[config.mk]
export PLATFORM = ihp-sg13g2
export DESIGN_NAME = pc_sequencer
export DESIGN_NICKNAME = d
export VERILOG_FILES = /design/src/rtl/pc_pkg.sv /design/src/rtl/pc_ras.sv /design/src/rtl/pc_sequencer.sv
export SDC_FILE = /design/constraint.sdc
export NUM_CORES = 1
export LEC_CHECK = 0
export BUFFER_PORTS_ARGS = -buffer_cell sg13g2_buf_2
export CELL_PAD_IN_SITES_DETAIL_PLACEMENT = 1
export CELL_PAD_IN_SITES_GLOBAL_PLACEMENT = 2
export CORE_MARGIN = 20
export CORE_UTILIZATION = 29
export CTS_CLUSTER_SIZE = 6
export DETAILED_ROUTE_END_ITERATION = 12
export PLACE_DENSITY_LB_ADDON = 0.1
export SYNTH_ARGS = -nofsm -noshare
export SYNTH_HDL_FRONTEND = slang
export SYNTH_SLANG_ARGS = --single-unit
[constraint.sdc]
create_clock -name clk -period 2.05 [get_ports clk]
set_input_delay 0.1025 -clock clk [delete_from_list [all_inputs] [get_ports clk]]
set_output_delay 0.1025 -clock clk [all_outputs]
set_load 0.1 [all_outputs]
[src/rtl/pc_pkg.sv]
// Shared types and helpers for the program-counter sequencer and its return-address stack.
package pc_pkg;

    localparam int IMM16_W = 16;
    localparam int IMM26_W = 26;
    localparam int MAX_AW  = 64;

    typedef enum logic [2:0] {
        RK_NONE,
        RK_BRANCH,
        RK_JUMP,
        RK_CALL,
        RK_RET
    } redir_kind_e;

    // Widest supported PC; callers truncate to their own AW.
    function automatic logic [MAX_AW-1:0] sext_imm16(input logic [IMM16_W-1:0] imm);
        return {{(MAX_AW-IMM16_W){imm[IMM16_W-1]}}, imm};
    endfunction

endpackage

[src/rtl/pc_ras.sv]
// Circular return-address stack: push when full overwrites the oldest entry,
// pop when empty is ignored (caller falls back to the register target).
module pc_ras
    import pc_pkg::*;
#(
    parameter int W     = 32,
    parameter int DEPTH = 4
) (
    input  logic         clk,
    input  logic         rst_n,
    input  logic         push,
    input  logic         pop,
    input  logic [W-1:0] push_data,
    output logic [W-1:0] top,
    output logic         empty,
    output logic         full
);

    localparam int PW = $clog2(DEPTH);
    localparam int CW = PW + 1;

    logic [W-1:0]  mem_q [DEPTH];
    logic [W-1:0]  mem_d [DEPTH];
    logic [PW-1:0] ptr_q, ptr_d;
    logic [CW-1:0] cnt_q, cnt_d;

    assign empty = (cnt_q == '0);
    assign full  = (cnt_q == CW'(DEPTH));
    assign top   = mem_q[ptr_q];

    // ptr_q always addresses the newest entry; wrap-around makes the oldest slot the next write.
    always_comb begin
        mem_d = mem_q;
        ptr_d = ptr_q;
        cnt_d = cnt_q;
        if (pop && !empty) begin
            ptr_d = ptr_q - PW'(1);
            cnt_d = cnt_q - CW'(1);
        end else if (push) begin
            ptr_d        = ptr_q + PW'(1);
            mem_d[ptr_d] = push_data;
            if (!full) begin
                cnt_d = cnt_q + CW'(1);
            end
        end
    end

    always_ff @(posedge clk or negedge rst_n) begin
        if (!rst_n) begin
            mem_q <= '{default: '0};
            ptr_q <= '0;
            cnt_q <= '0;
        end else begin
            mem_q <= mem_d;
            ptr_q <= ptr_d;
            cnt_q <= cnt_d;
        end
    end

endmodule

[src/rtl/pc_sequencer.sv]
// Program counter owner: sequential fetch, execute-resolved redirects with a stall-safe pending slot.
// Optional return-address stack enabled by defining PC_RAS_EN.
module pc_sequencer
    import pc_pkg::*;
#(
    parameter int            AW        = 32,
    parameter logic [AW-1:0] RESET_PC  = '0,
    parameter int            RAS_DEPTH = 4
) (
    input  logic                clk,
    input  logic                rst_n,
    input  logic                fetch_ready,
    input  logic                stall,
    input  logic                resolve_valid,
    input  logic [AW-1:0]       resolve_pc,
    input  logic                jump,
    input  logic                jal,
    input  logic                jr,
    input  logic                branch_on_eq,
    input  logic                branch_on_neq,
    input  logic                zero,
    input  logic [IMM16_W-1:0]  immediate16,
    input  logic [IMM26_W-1:0]  immediate26,
    input  logic [AW-1:0]       reg_target,
    output logic [AW-1:0]       pc,
    output logic                pc_valid,
    output logic                pc_src,
    output logic [AW-1:0]       target_address,
    output logic                flush,
    output logic                ras_underflow
);

    redir_kind_e   kind;
    logic [AW-1:0] br_tgt, jmp_tgt, ret_tgt, live_tgt;
    logic [AW-1:0] pc_q, pc_d;
    logic [AW-1:0] pend_tgt_q, pend_tgt_d;
    logic          pend_vld_q, pend_vld_d;
    logic          pc_valid_q, pc_valid_d;
    logic          flush_q, flush_d;
    logic          ufl_q, ufl_d;
    logic          accept, redir_vld;
    logic [AW-1:0] redir_tgt;

    assign br_tgt  = resolve_pc + AW'(1) + AW'(sext_imm16(immediate16));
    assign jmp_tgt = {resolve_pc[AW-1:IMM26_W], immediate26};

`ifdef PC_RAS_EN
    logic          ras_push, ras_pop, ras_empty, ras_full_unused;
    logic [AW-1:0] ras_top;

    // Stack effects follow resolution, not fetch acceptance, so they happen even while stalled.
    assign ras_pop  = resolve_valid & jr;
    assign ras_push = resolve_valid & jal & ~jr;

    pc_ras #(
        .W     (AW),
        .DEPTH (RAS_DEPTH)
    ) u_ras (
        .clk       (clk),
        .rst_n     (rst_n),
        .push      (ras_push),
        .pop       (ras_pop),
        .push_data (resolve_pc + AW'(1)),
        .top       (ras_top),
        .empty     (ras_empty),
        .full      (ras_full_unused)
    );

    assign ret_tgt = ras_empty ? reg_target : ras_top;
    assign ufl_d   = ras_pop & ras_empty;
`else
    localparam int RAS_DEPTH_UNUSED = RAS_DEPTH;

    assign ret_tgt = reg_target;
    assign ufl_d   = 1'b0;
`endif

    always_comb begin
        kind = RK_NONE;
        if (resolve_valid) begin
            if (jr)                                                  kind = RK_RET;
            else if (jal)                                            kind = RK_CALL;
            else if (jump)                                           kind = RK_JUMP;
            else if ((branch_on_eq & zero) | (branch_on_neq & ~zero)) kind = RK_BRANCH;
        end
    end

    always_comb begin
        live_tgt = '0;
        case (kind)
            RK_BRANCH:        live_tgt = br_tgt;
            RK_JUMP, RK_CALL: live_tgt = jmp_tgt;
            RK_RET:           live_tgt = ret_tgt;
            default:          live_tgt = '0;
        endcase
    end

    assign pc_src         = (kind != RK_NONE);
    assign target_address = pc_src ? live_tgt : '0;

    // A live redirect beats anything queued while stalled.
    assign redir_vld = pc_src | pend_vld_q;
    assign redir_tgt = pc_src ? live_tgt : pend_tgt_q;

    // The PC only moves once a valid request has been handed to fetch.
    assign accept = pc_valid_q & fetch_ready & ~stall;

    always_comb begin
        pc_d       = pc_q;
        pend_vld_d = pend_vld_q;
        pend_tgt_d = pend_tgt_q;
        flush_d    = 1'b0;
        pc_valid_d = 1'b1;
        if (accept) begin
            pc_d       = redir_vld ? redir_tgt : pc_q + AW'(1);
            flush_d    = redir_vld;
            pend_vld_d = 1'b0;
        end else if (pc_src) begin
            pend_vld_d = 1'b1;
            pend_tgt_d = live_tgt;
        end
    end

    always_ff @(posedge clk or negedge rst_n) begin
        if (!rst_n) begin
            pc_q       <= RESET_PC;
            pc_valid_q <= 1'b0;
            pend_vld_q <= 1'b0;
            pend_tgt_q <= '0;
            flush_q    <= 1'b0;
            ufl_q      <= 1'b0;
        end else begin
            pc_q       <= pc_d;
            pc_valid_q <= pc_valid_d;
            pend_vld_q <= pend_vld_d;
            pend_tgt_q <= pend_tgt_d;
            flush_q    <= flush_d;
            ufl_q      <= ufl_d;
        end
    end

    assign pc            = pc_q;
    assign pc_valid      = pc_valid_q;
    assign flush         = flush_q;
    assign ras_underflow = ufl_q;

endmodule

==> metrics.yaml, run 1 <==
status:
  status: "finished, violations left"
  violations: "fanout limit, setup timing"
setup_path:
  critPathCaptureType: "output pin"
  cpMostUsedCell: "o21ai_1"
  crit_buf_inv: 5
  arrival_ns: 1.98
  r2r_end: "pc[31]$_DFFE_PN0P_"
  critPathLaunchType: "input pin"
  ff2ff_setup_slack_ns: 0.15
  critical_path.cell_chain: "buf_2, xnor2_1, nor4_2, and2_1, a221oi_1, buf_8, o21ai_1, buf_1, buf_4, and3_1, nand3_1, o21ai_1, xnor2_1, o21ai_1, buf_16"
  cp_top_family: "buffers and inverters"
  slowest_delay_ns: 0.24
  worstReg2RegStart: "pc[4]$_DFFE_PN0P_"
  rr_worst_depth: 11
  crit_slowest_cell: "o21ai_1"
  path_class: "input pin to output pin"
  cp_max_fo: 6
  crit_required_ns: 1.95
cells_and_area:
  drive_above_1_share: 0.236
  antennaDiodeCount: 0
  nets: 1174
  multi_input_area_um2: 6160
  final_area_um2: 14100
  layout.area.seq_um2: 3300
  area_growth_pct: 37.4
  fillers: 2582
min_path:
  holdPathEnd: "pend_tgt_q[31]$_DFFE_PN0N_"
  hp-start: "resolve_pc[31]"
  hold_depth: 3
  hold_class: "input pin to flip-flop"
drt:
  routed.top_layer: "Metal4"
  metal2_length_um: 18400
  viasPerCell: 6.21
  drtAntennaViolNets: 0
  drt-wirelength-per-cell_um: 32.6
  drc: 0
  wl_metal3_um: 15800
  dr_wl_metal4_um: 703
  drt_pass1_iterations: 5
  drtIter0Drc: 275
  drt-total-wl_um: 34900
  route.vias.total: 6642
power_and_ir_drop:
  power.density_nw_per_um2: 405
  pwr-share-comb: 0.314
  power.leakage_nw: 1290
  internal-power_w: 0.00383
  clkPwrFrac: 0.295
  power_switching_w: 0.00188
  switching_share: 0.330
  seq_power_share: 0.391
  irDropWorstVdd_uv: 4980
die:
  die_h_um: 228
  taps: 0
  core.rowCount: 49
  pin_count: 185
  core_area_um2: 34800
  die-area_um2: 52100
  die_w_um: 228
  start_util: 0.295
logic_synthesis:
  synth_area_leaders: "dfrbpq_1, o21ai_1, a21oi_1"
  synth_cell_types: 37
  syn_inst: 793
  yosysTopAreaCell: "dfrbpq_1"
  yosysSeqAreaShare: 0.320
  syn-num-nets: 910
  ys.warnings.count: 1
  yosysMostFrequentCell: "o21ai_1"
  yosys.area.top_type_share: 0.320
  synth_flop_cell: "dfrbpq_1"
  netlist_area_um2: 10300
  synth-seq-cells: 67
  avgSynthCellArea_um2: 12.9
  ys_top_cells_by_count: "o21ai_1, nor2_1, a21oi_1, dfrbpq_1, buf_1"
global_routing:
  track_usage: 0.0879
  antenna_found_initial: 0
  grt_pass1_vias: 7173
  grt_pass1_wl_um: 51800
  grt_start_max_net_pins: 17
  grt_overflow: 0
timing:
  post-route-min-period_ns: 2.08
  report.final.hold_viol_count: 0
  relSlewSlack: 0.871
  fmax_ghz: 0.481
  grt_setup_unrepaired: "yes"
  layout_setup_ws_ns: -0.0310
  fin_setup_tns_ns: -0.0310
  setup-violations-final: 1
  final.setup_skew_ns: 0.0226
  maxSlewViolCount: 0
  worstMarginPinSlew_ns: 0.323
  period_share: 1.02
  drv_fanout: 1
placement:
  placed_area_um2: 12900
  io_buffers: 183
  gp_congestion: 0.564
  dp.final_hpwl_um: 29700
clock_tree:
  htreeDepth: 4
  cts_tree: "built"
  path_clk_slew_ns: 0.03
  clock_latency_ns: 0.30
  clk_path_buf_depth: 2
  cts_buffers: 17
  clkSinkCount: 67
  cts_root_buf: "buf_8"
run:
  maxCapViolations: 0
how the worst max path moves through the flow:
stage                    endpoint  depth (start not counted)            start  slack (ns)
2_1_floorplan  target_address[29]                         14   immediate16[0]       -0.32
3_3_place_gp   pc[16]$_DFFE_PN0P_                         13   immediate16[0]        0.01
3_5_place_dp   pc[19]$_DFFE_PN0P_                         12  immediate16[10]       -0.05
4_1_cts        target_address[19]                         13   immediate16[8]       0.008
5_1_grt        target_address[29]                         13    resolve_pc[0]       -0.15
6_report       target_address[29]                         15   immediate16[8]       -0.03
power groups by stage:
| stage | combinational, W | clock, W | sequential (W) |
|---|---|---|---|
| global route | 0.00191 | 0.00177 | 0.00226 |
| floorplan | 0.000677 | 0 | 0.00273 |
| CTS | 0.00178 | 0.00171 | 0.00223 |
| finish | 0.00180 | 0.00168 | 0.00223 |
| global placement | 0.00175 | 0 | 0.00224 |
| detailed placement | 0.00177 | 0 | 0.00225 |
layout by cell type, fill, tap and decap left out, types with 3 or more instances in the layout:
cell / n
or2_1: 5
dfrbpq_2: 9
mux2_1: 14
buf_1: 115
and2_2: 3
buf_2: 174
and2_1: 31
a21o_1: 22
nand2_1: 56
dfrbpq_1: 58
nor2b_1: 8
or3_1: 3
a221oi_1: 43
inv_1: 66
xor2_1: 12
and4_1: 4
nand3b_1: 3
nand2b_1: 13
buf_8: 5
or4_1: 3
a21oi_1: 64
and3_1: 8
nor2_1: 70
nand3_1: 34
inv_2: 6
nor3_1: 13
o21ai_1: 84
buf_16: 37
xnor2_1: 31
a21oi_2: 5
nand4_1: 12
a22oi_1: 36
nor4_1: 8
worst register-to-register path, stage by stage (launching register included):
cell,delay [ns]
dfrbpq_2,0.20
nand3_1,0.15
nor4_2,0.20
and4_1,0.22
nand4_1,0.10
buf_2,0.11
nor3_2,0.13
and3_2,0.20
and2_2,0.12
and2_2,0.11
o21ai_1,0.08
a221oi_1,0.14
routing by layer:
layer,GRT usage,vias to the layer above
Metal1,-,3396
Metal2,0.214,3161
Metal3,0.143,85
Metal4,0.00237,0
Metal5,0,-
sequential cells by signal (all words and copies together) (netlist names):
register / flops
pc_valid: 1
pend_vld_q: 1
pc: 32
pend_tgt_q: 32
flush: 1
cells by family (layout without fill, tap and decap cells):
kind of cell	Yosys count	count (layout)	share of synthesized area
AOI/OAI and AO/OA	255	255	0.262
xor gates and xnor gates	43	43	0.0608
buffers and inverters	128	405	0.0848
DFF	67	67	0.320
muxes	16	16	0.0286
other	2	2	0.00141
and+or+nand+nor	282	282	0.242
per-stage QoR:
| stage | hold WS, ns | setup slack, ns | std cells | total power (W) | util |
|---|---|---|---|---|---|
| global route | 0.0114 | -0.153 | 1070 | 0.00594 | 0.406 |
| finish | 0.0405 | -0.0310 | 1070 | 0.00571 | 0.406 |
| global placement | 0.270 | 0.0150 | 1011 | 0.00399 | 0.372 |
| detailed placement | 0.275 | -0.0474 | 1011 | 0.00402 | 0.372 |
| floorplan | 0.200 | -0.322 | 793 | 0.00341 | - |
| CTS | 0.0324 | 0.00783 | 1045 | 0.00572 | 0.397 |
repair_timing:
| action | 4_1_cts | 5_1_grt |
|---|---|---|
| hold buffers | 0 | 0 |
| endpoints found under the setup margin | 4 | 21 |
| setup buffers | 2 | 25 |
| pin swaps | 5 | 34 |
| gates resized for setup | 2 | 21 |
cell type report:
class	count	share of cell area
multi-input cells	596	0.436
repair buffers	314	0.246
flip-flops and latches	67	0.234
clock buffers	19	0.0541
inverters	59	0.0235
clock inverters	13	0.00501
tie cells	2	0.00103
(Power assumes the default switching activity.)
==> run 2: changes to the inputs <==
Settings changed: SKIP_LAST_GASP from default to 1.
==> metrics.yaml, run 2 (same netlist as run 1, synthesis figures left out) <==
status:
  status: "finished, violations left"
  violations: "fanout limit, setup timing"
global_routing:
  grt_pass1_wl_um: 51800  # unchanged
  antenna_found_initial: 0  # unchanged
  grt_start_max_net_pins: 17  # unchanged
  track_usage: 0.0879  # unchanged
  grt_overflow: 0  # unchanged
  grt_pass1_vias: 7173  # unchanged
timing:
  setup-violations-final: 1  # unchanged
  fmax_ghz: 0.478  # -0.47%
  drv_fanout: 1  # unchanged
  fin_setup_tns_ns: -0.0409  # -0.00992 ns
  period_share: 1.02  # +0.00484
  final.setup_skew_ns: 0.0227  # +0.0000156 ns
  worstMarginPinSlew_ns: 0.326  # +0.00339 ns
  relSlewSlack: 0.870  # -0.00135
  report.final.hold_viol_count: 0  # unchanged
  post-route-min-period_ns: 2.09  # +0.00992 ns
  grt_setup_unrepaired: "yes"
  layout_setup_ws_ns: -0.0409  # -0.00992 ns
  maxSlewViolCount: 0  # unchanged
clock_tree:
  clk_path_buf_depth: 2  # unchanged
  clkSinkCount: 67  # unchanged
  cts_buffers: 17  # unchanged
  htreeDepth: 4  # unchanged
  cts_tree: "built"
  path_clk_slew_ns: 0.03  # about the same
  cts_hold_buf: 0  # unchanged
  cts_root_buf: "buf_8"
  clock_latency_ns: 0.30  # about the same
drt:
  drc: 0  # unchanged
  drtIter0Drc: 308  # +12%
  drt-total-wl_um: 34900  # about the same
  viasPerCell: 6.21  # about the same
  route.vias.total: 6647  # +0.075%
  drtAntennaViolNets: 0  # unchanged
  drt-wirelength-per-cell_um: 32.6  # about the same
  drt_pass1_iterations: 4  # -1
setup_path:
  critPathLaunchType: "input pin"
  cpMostUsedCell: "o21ai_1"
  crit_required_ns: 1.95  # about the same
  critical_path.cell_chain: "buf_2, xnor2_1, nor4_2, and2_1, a221oi_1, buf_8, o21ai_1, buf_1, buf_4, and3_1, nand3_1, o21ai_1, xnor2_1, o21ai_1, buf_16"
  path_class: "input pin to output pin"
  arrival_ns: 1.99  # about the same
  slowest_delay_ns: 0.24  # about the same
  cp_max_fo: 6  # unchanged
  crit_buf_inv: 5  # unchanged
  cp_top_family: "buffers and inverters"
  crit_slowest_cell: "o21ai_1"
  critPathCaptureType: "output pin"
power_and_ir_drop:
  power.density_nw_per_um2: 405  # about the same
  irDropWorstVdd_uv: 4970  # -0.14%
  total_power_w: 0.00571  # about the same
  clkPwrFrac: 0.295  # about the same
  power.leakage_nw: 1290  # about the same
  power_switching_w: 0.00188  # about the same
  internal-power_w: 0.00383  # about the same
  pwr-share-comb: 0.314  # about the same
  seq_power_share: 0.391  # about the same
  switching_share: 0.330  # about the same
die:
  die_w_um: 228  # unchanged
  core_area_um2: 34800  # unchanged
  die-area_um2: 52100  # unchanged
  core.rowCount: 49  # unchanged
  taps: 0  # unchanged
  pin_count: 185  # unchanged
  start_util: 0.295  # unchanged
  die_h_um: 228  # unchanged
cells_and_area:
  final_common_cell: "buf_2"
  fillers: 2582  # unchanged
  nets: 1174  # unchanged
  drive_above_1_share: 0.235  # -0.000935
  layout.area.seq_um2: 3300  # unchanged
  antennaDiodeCount: 0  # unchanged
  final_cell_mix: "buf_2, buf_1, o21ai_1"
  area_growth_pct: 37.4  # about the same
  multi_input_area_um2: 6150  # about the same
  final_cells: 1070  # unchanged
run:
  maxCapViolations: 0  # unchanged
placement:
  gp_congestion: 0.564  # unchanged
  io_buffers: 183  # unchanged
  dp.final_hpwl_um: 29700  # unchanged
  numPlacedInstances: 1011  # unchanged
  pre_cts_slack_ns: -0.0474  # unchanged
min_path:
  hold_class: "input pin to flip-flop"
-- run 2: worst register-to-register path, stage by stage (launching register included) --
cell	delay [ns]
dfrbpq_2	0.20
nand3_1	0.15
nor4_2	0.20
and4_1	0.22
nand4_1	0.10
buf_2	0.11
nor3_2	0.13
and3_2	0.20
and2_2	0.12
and2_2	0.11
o21ai_1	0.08
a221oi_1	0.14
-- run 2: repair_timing --
| item | 4_1_cts | 5_1_grt |
|---|---|---|
| pin swaps | 5 | 33 |
| endpoints found under the setup margin | 4 | 21 |
| setup buffers | 2 | 25 |
| gates resized for setup | 2 | 20 |
-- run 2: power by group through the flow --
stage	registers, W	logic, W	clock network, W
2_1_floorplan	0.00273	0.000677	0
3_3_place_gp	0.00224	0.00175	0
3_5_place_dp	0.00225	0.00177	0
4_1_cts	0.00223	0.00178	0.00171
5_1_grt	0.00226	0.00191	0.00177
6_report	0.00223	0.00179	0.00168
-- run 2: cell type report --
type,count,share of cell area
Multi-Input combinational cell,596,0.436
Timing Repair Buffer,314,0.246
Sequential cell,67,0.234
Clock buffer,19,0.0542
Inverter,59,0.0235
Clock inverter,13,0.00502
Tie cell,2,0.00103
-- run 2: worst paths after layout --
kind,end,slack [ns],startpoint,cells past startpoint
min in group asynchronous,pc[24]$_DFFE_PN0P_,0.05,rst_n,1
max in group asynchronous,pend_tgt_q[5]$_DFFE_PN0N_,1.38,rst_n,3
worst max register to register,pc[31]$_DFFE_PN0P_,0.15,pc[4]$_DFFE_PN0P_,11
worst min-delay path,pend_tgt_q[31]$_DFFE_PN0N_,0.04,resolve_pc[31],3
worst max-delay path,target_address[29],-0.04,immediate16[8],15
worst min register to register,pend_tgt_q[12]$_DFFE_PN0N_,0.28,pend_tgt_q[12]$_DFFE_PN0N_,2
-- run 2: metrics by stage --
stage / cell area, um2 / utilization / hold WS (ns)
finish: 14100 / 0.406 / 0.0407
floorplan: 10300 / - / 0.200
global placement: 12900 / 0.372 / 0.270
detailed placement: 12900 / 0.372 / 0.275
CTS: 13800 / 0.397 / 0.0324
global route: 14100 / 0.406 / 0.0114
-- run 2: layer usage --
| layer | wire [um] | track usage | up-vias |
|---|---|---|---|
| Metal2 | 18400 | 0.214 | 3156 |
| Metal1 | - | - | 3396 |
| Metal4 | 695 | 0.00237 | 0 |
| Metal3 | 15800 | 0.143 | 95 |
| Metal5 | 0 | 0 | - |
==> run 3: changes to the inputs <==
Settings changed: RECOVER_POWER from default to 25.
==> metrics.yaml, run 3 (same netlist as run 1, synthesis figures left out) <==
status:
  status: "finished, violations left"
  violations: "fanout limit, setup timing"
setup_path:
  crit_required_ns: 1.95  # about the same
  cp_max_fo: 6  # unchanged
  arrival_ns: 1.99  # about the same
  critPathLaunchType: "input pin"
  path_class: "input pin to output pin"
  critPathCaptureType: "output pin"
cells_and_area:
  final_cell_mix: "buf_2, buf_1, o21ai_1"
  antennaDiodeCount: 0  # unchanged
  final_util: 0.406  # about the same
  area_growth_pct: 37.3  # about the same
  final_common_cell: "buf_2"
  drive_above_1_share: 0.233  # -0.00187
  nets: 1174  # unchanged
clock_tree:
  cts_tree: "built"
  clk_path_buf_depth: 2  # unchanged
  cts_hold_buf: 0  # unchanged
  htreeDepth: 4  # unchanged
  path_clk_slew_ns: 0.03  # about the same
  cts_root_buf: "buf_8"
  cts_buffers: 17  # unchanged
  clock_latency_ns: 0.31  # about the same
  clkSinkCount: 67  # unchanged
placement:
  dp.final_hpwl_um: 29700  # unchanged
  gp_congestion: 0.564  # unchanged
  io_buffers: 183  # unchanged
drt:
  viasPerCell: 6.21  # about the same
  route.vias.total: 6642  # -0.075%
  drtIter0Drc: 292  # -5.2%
  drt-total-wl_um: 34800  # -0.11%
  drtAntennaViolNets: 0  # unchanged
  drc: 0  # unchanged
  drt-wirelength-per-cell_um: 32.6  # -0.11%
  drt_pass1_iterations: 5  # +1
timing:
  fmax_ghz: 0.478  # about the same
  grt_setup_unrepaired: "yes"
  final.setup_skew_ns: 0.0248  # +0.00211 ns
  setup-violations-final: 1  # unchanged
  report.final.hold_viol_count: 0  # unchanged
  relSlewSlack: 0.876  # +0.00665
  worstMarginPinSlew_ns: 0.310  # -0.0167 ns
  drv_fanout: 1  # unchanged
  period_share: 1.02  # about the same
  maxSlewViolCount: 0  # unchanged
  post-route-min-period_ns: 2.09  # -0.0000213 ns
  layout_setup_ws_ns: -0.0409  # +0.0000213 ns
die:
  pin_count: 185  # unchanged
  core_area_um2: 34800  # unchanged
  taps: 0  # unchanged
  start_util: 0.295  # unchanged
  core.rowCount: 49  # unchanged
  die-area_um2: 52100  # unchanged
  die_h_um: 228  # unchanged
  die_w_um: 228  # unchanged
global_routing:
  use_metal4: 0.00237  # unchanged
  antenna_found_initial: 0  # unchanged
  use_metal2: 0.214  # unchanged
  grt_overflow: 0  # unchanged
  grt_pass1_wl_um: 51800  # unchanged
  grt_pass1_vias: 7173  # unchanged
  grt_start_max_net_pins: 17  # unchanged
  track_usage: 0.0879  # unchanged
  busiest_layer: "Metal2"
  use_metal3: 0.143  # unchanged
power_and_ir_drop:
  switching_share: 0.330  # about the same
  clkPwrFrac: 0.295  # about the same
  power.density_nw_per_um2: 405  # about the same
  irDropWorstVdd_uv: 4970  # about the same
  power_switching_w: 0.00188  # about the same
  total_power_w: 0.00571  # about the same
  seq_power_share: 0.391  # about the same
  pwr-share-comb: 0.314  # about the same
  internal-power_w: 0.00383  # about the same
  power.leakage_nw: 1290  # about the same
run:
  maxCapViolations: 0  # unchanged
min_path:
  hold_class: "input pin to flip-flop"
## run 3: layer usage
| metal | routed length [um] | up-vias |
|---|---|---|
| Metal5 | 0 | - |
| Metal4 | 850 | 0 |
| Metal3 | 15800 | 91 |
| Metal2 | 18200 | 3157 |
| Metal1 | - | 3394 |
## run 3: power by group through the flow
stage / Clock [W] / Combinational (W) / Sequential (W)
floorplan: 0 / 0.000677 / 0.00273
global placement: 0 / 0.00175 / 0.00224
detailed placement: 0 / 0.00177 / 0.00225
CTS: 0.00171 / 0.00178 / 0.00223
global route: 0.00177 / 0.00191 / 0.00226
finish: 0.00169 / 0.00179 / 0.00223
## run 3: timing repair
item,in CTS,in global routing
setup buffers,2,25
setup endpoints to repair,4,21
pin swaps,5,33
resized for setup,2,20
## run 3: cell type report
type	count	area, um2
fill	2582	20700
multi-input combinational	596	6150
timing repair buffer	314	3470
sequential	67	3300
clock buffer	19	764
inverter	59	332
clock inverter	13	70.8
tie	2	14.5
## run 3: through the flow
stage	worst slack [ns]	std cells	hold slack [ns]	instance area [um2]	TNS [ns]
after global routing	-0.153	1070	0.0114	14100	-0.697
after detailed placement	-0.0474	1011	0.275	12900	-0.0813
final	-0.0409	1070	0.0380	14100	-0.0409
after CTS	0.00783	1045	0.0324	13800	0
after floorplan	-0.322	793	0.200	10300	-1.45
after global placement	0.0150	1011	0.270	12900	0
## run 3: worst paths after layout
path	from	to	slack, ns	depth (start not counted)
max	immediate16[8]	target_address[29]	-0.04	15
min	resolve_pc[31]	pend_tgt_q[31]$_DFFE_PN0N_	0.04	3
max reg2reg	pc[4]$_DFFE_PN0P_	pc[31]$_DFFE_PN0P_	0.15	11
min reg2reg	pend_tgt_q[12]$_DFFE_PN0N_	pend_tgt_q[12]$_DFFE_PN0N_	0.28	2
max in group asynchronous	rst_n	pend_tgt_q[5]$_DFFE_PN0N_	1.31	3
min in group asynchronous	rst_n	pc[19]$_DFFE_PN0P_	0.15	1
## run 3: critical path: stages
cell	delay, ns
buf_2	0.07
xnor2_1	0.11
nor4_2	0.16
and2_1	0.11
a221oi_1	0.09
buf_8	0.12
o21ai_1	0.16
buf_1	0.12
buf_4	0.11
and3_1	0.15
nand3_1	0.09
o21ai_1	0.07
xnor2_1	0.12
o21ai_1	0.24
buf_16	0.16
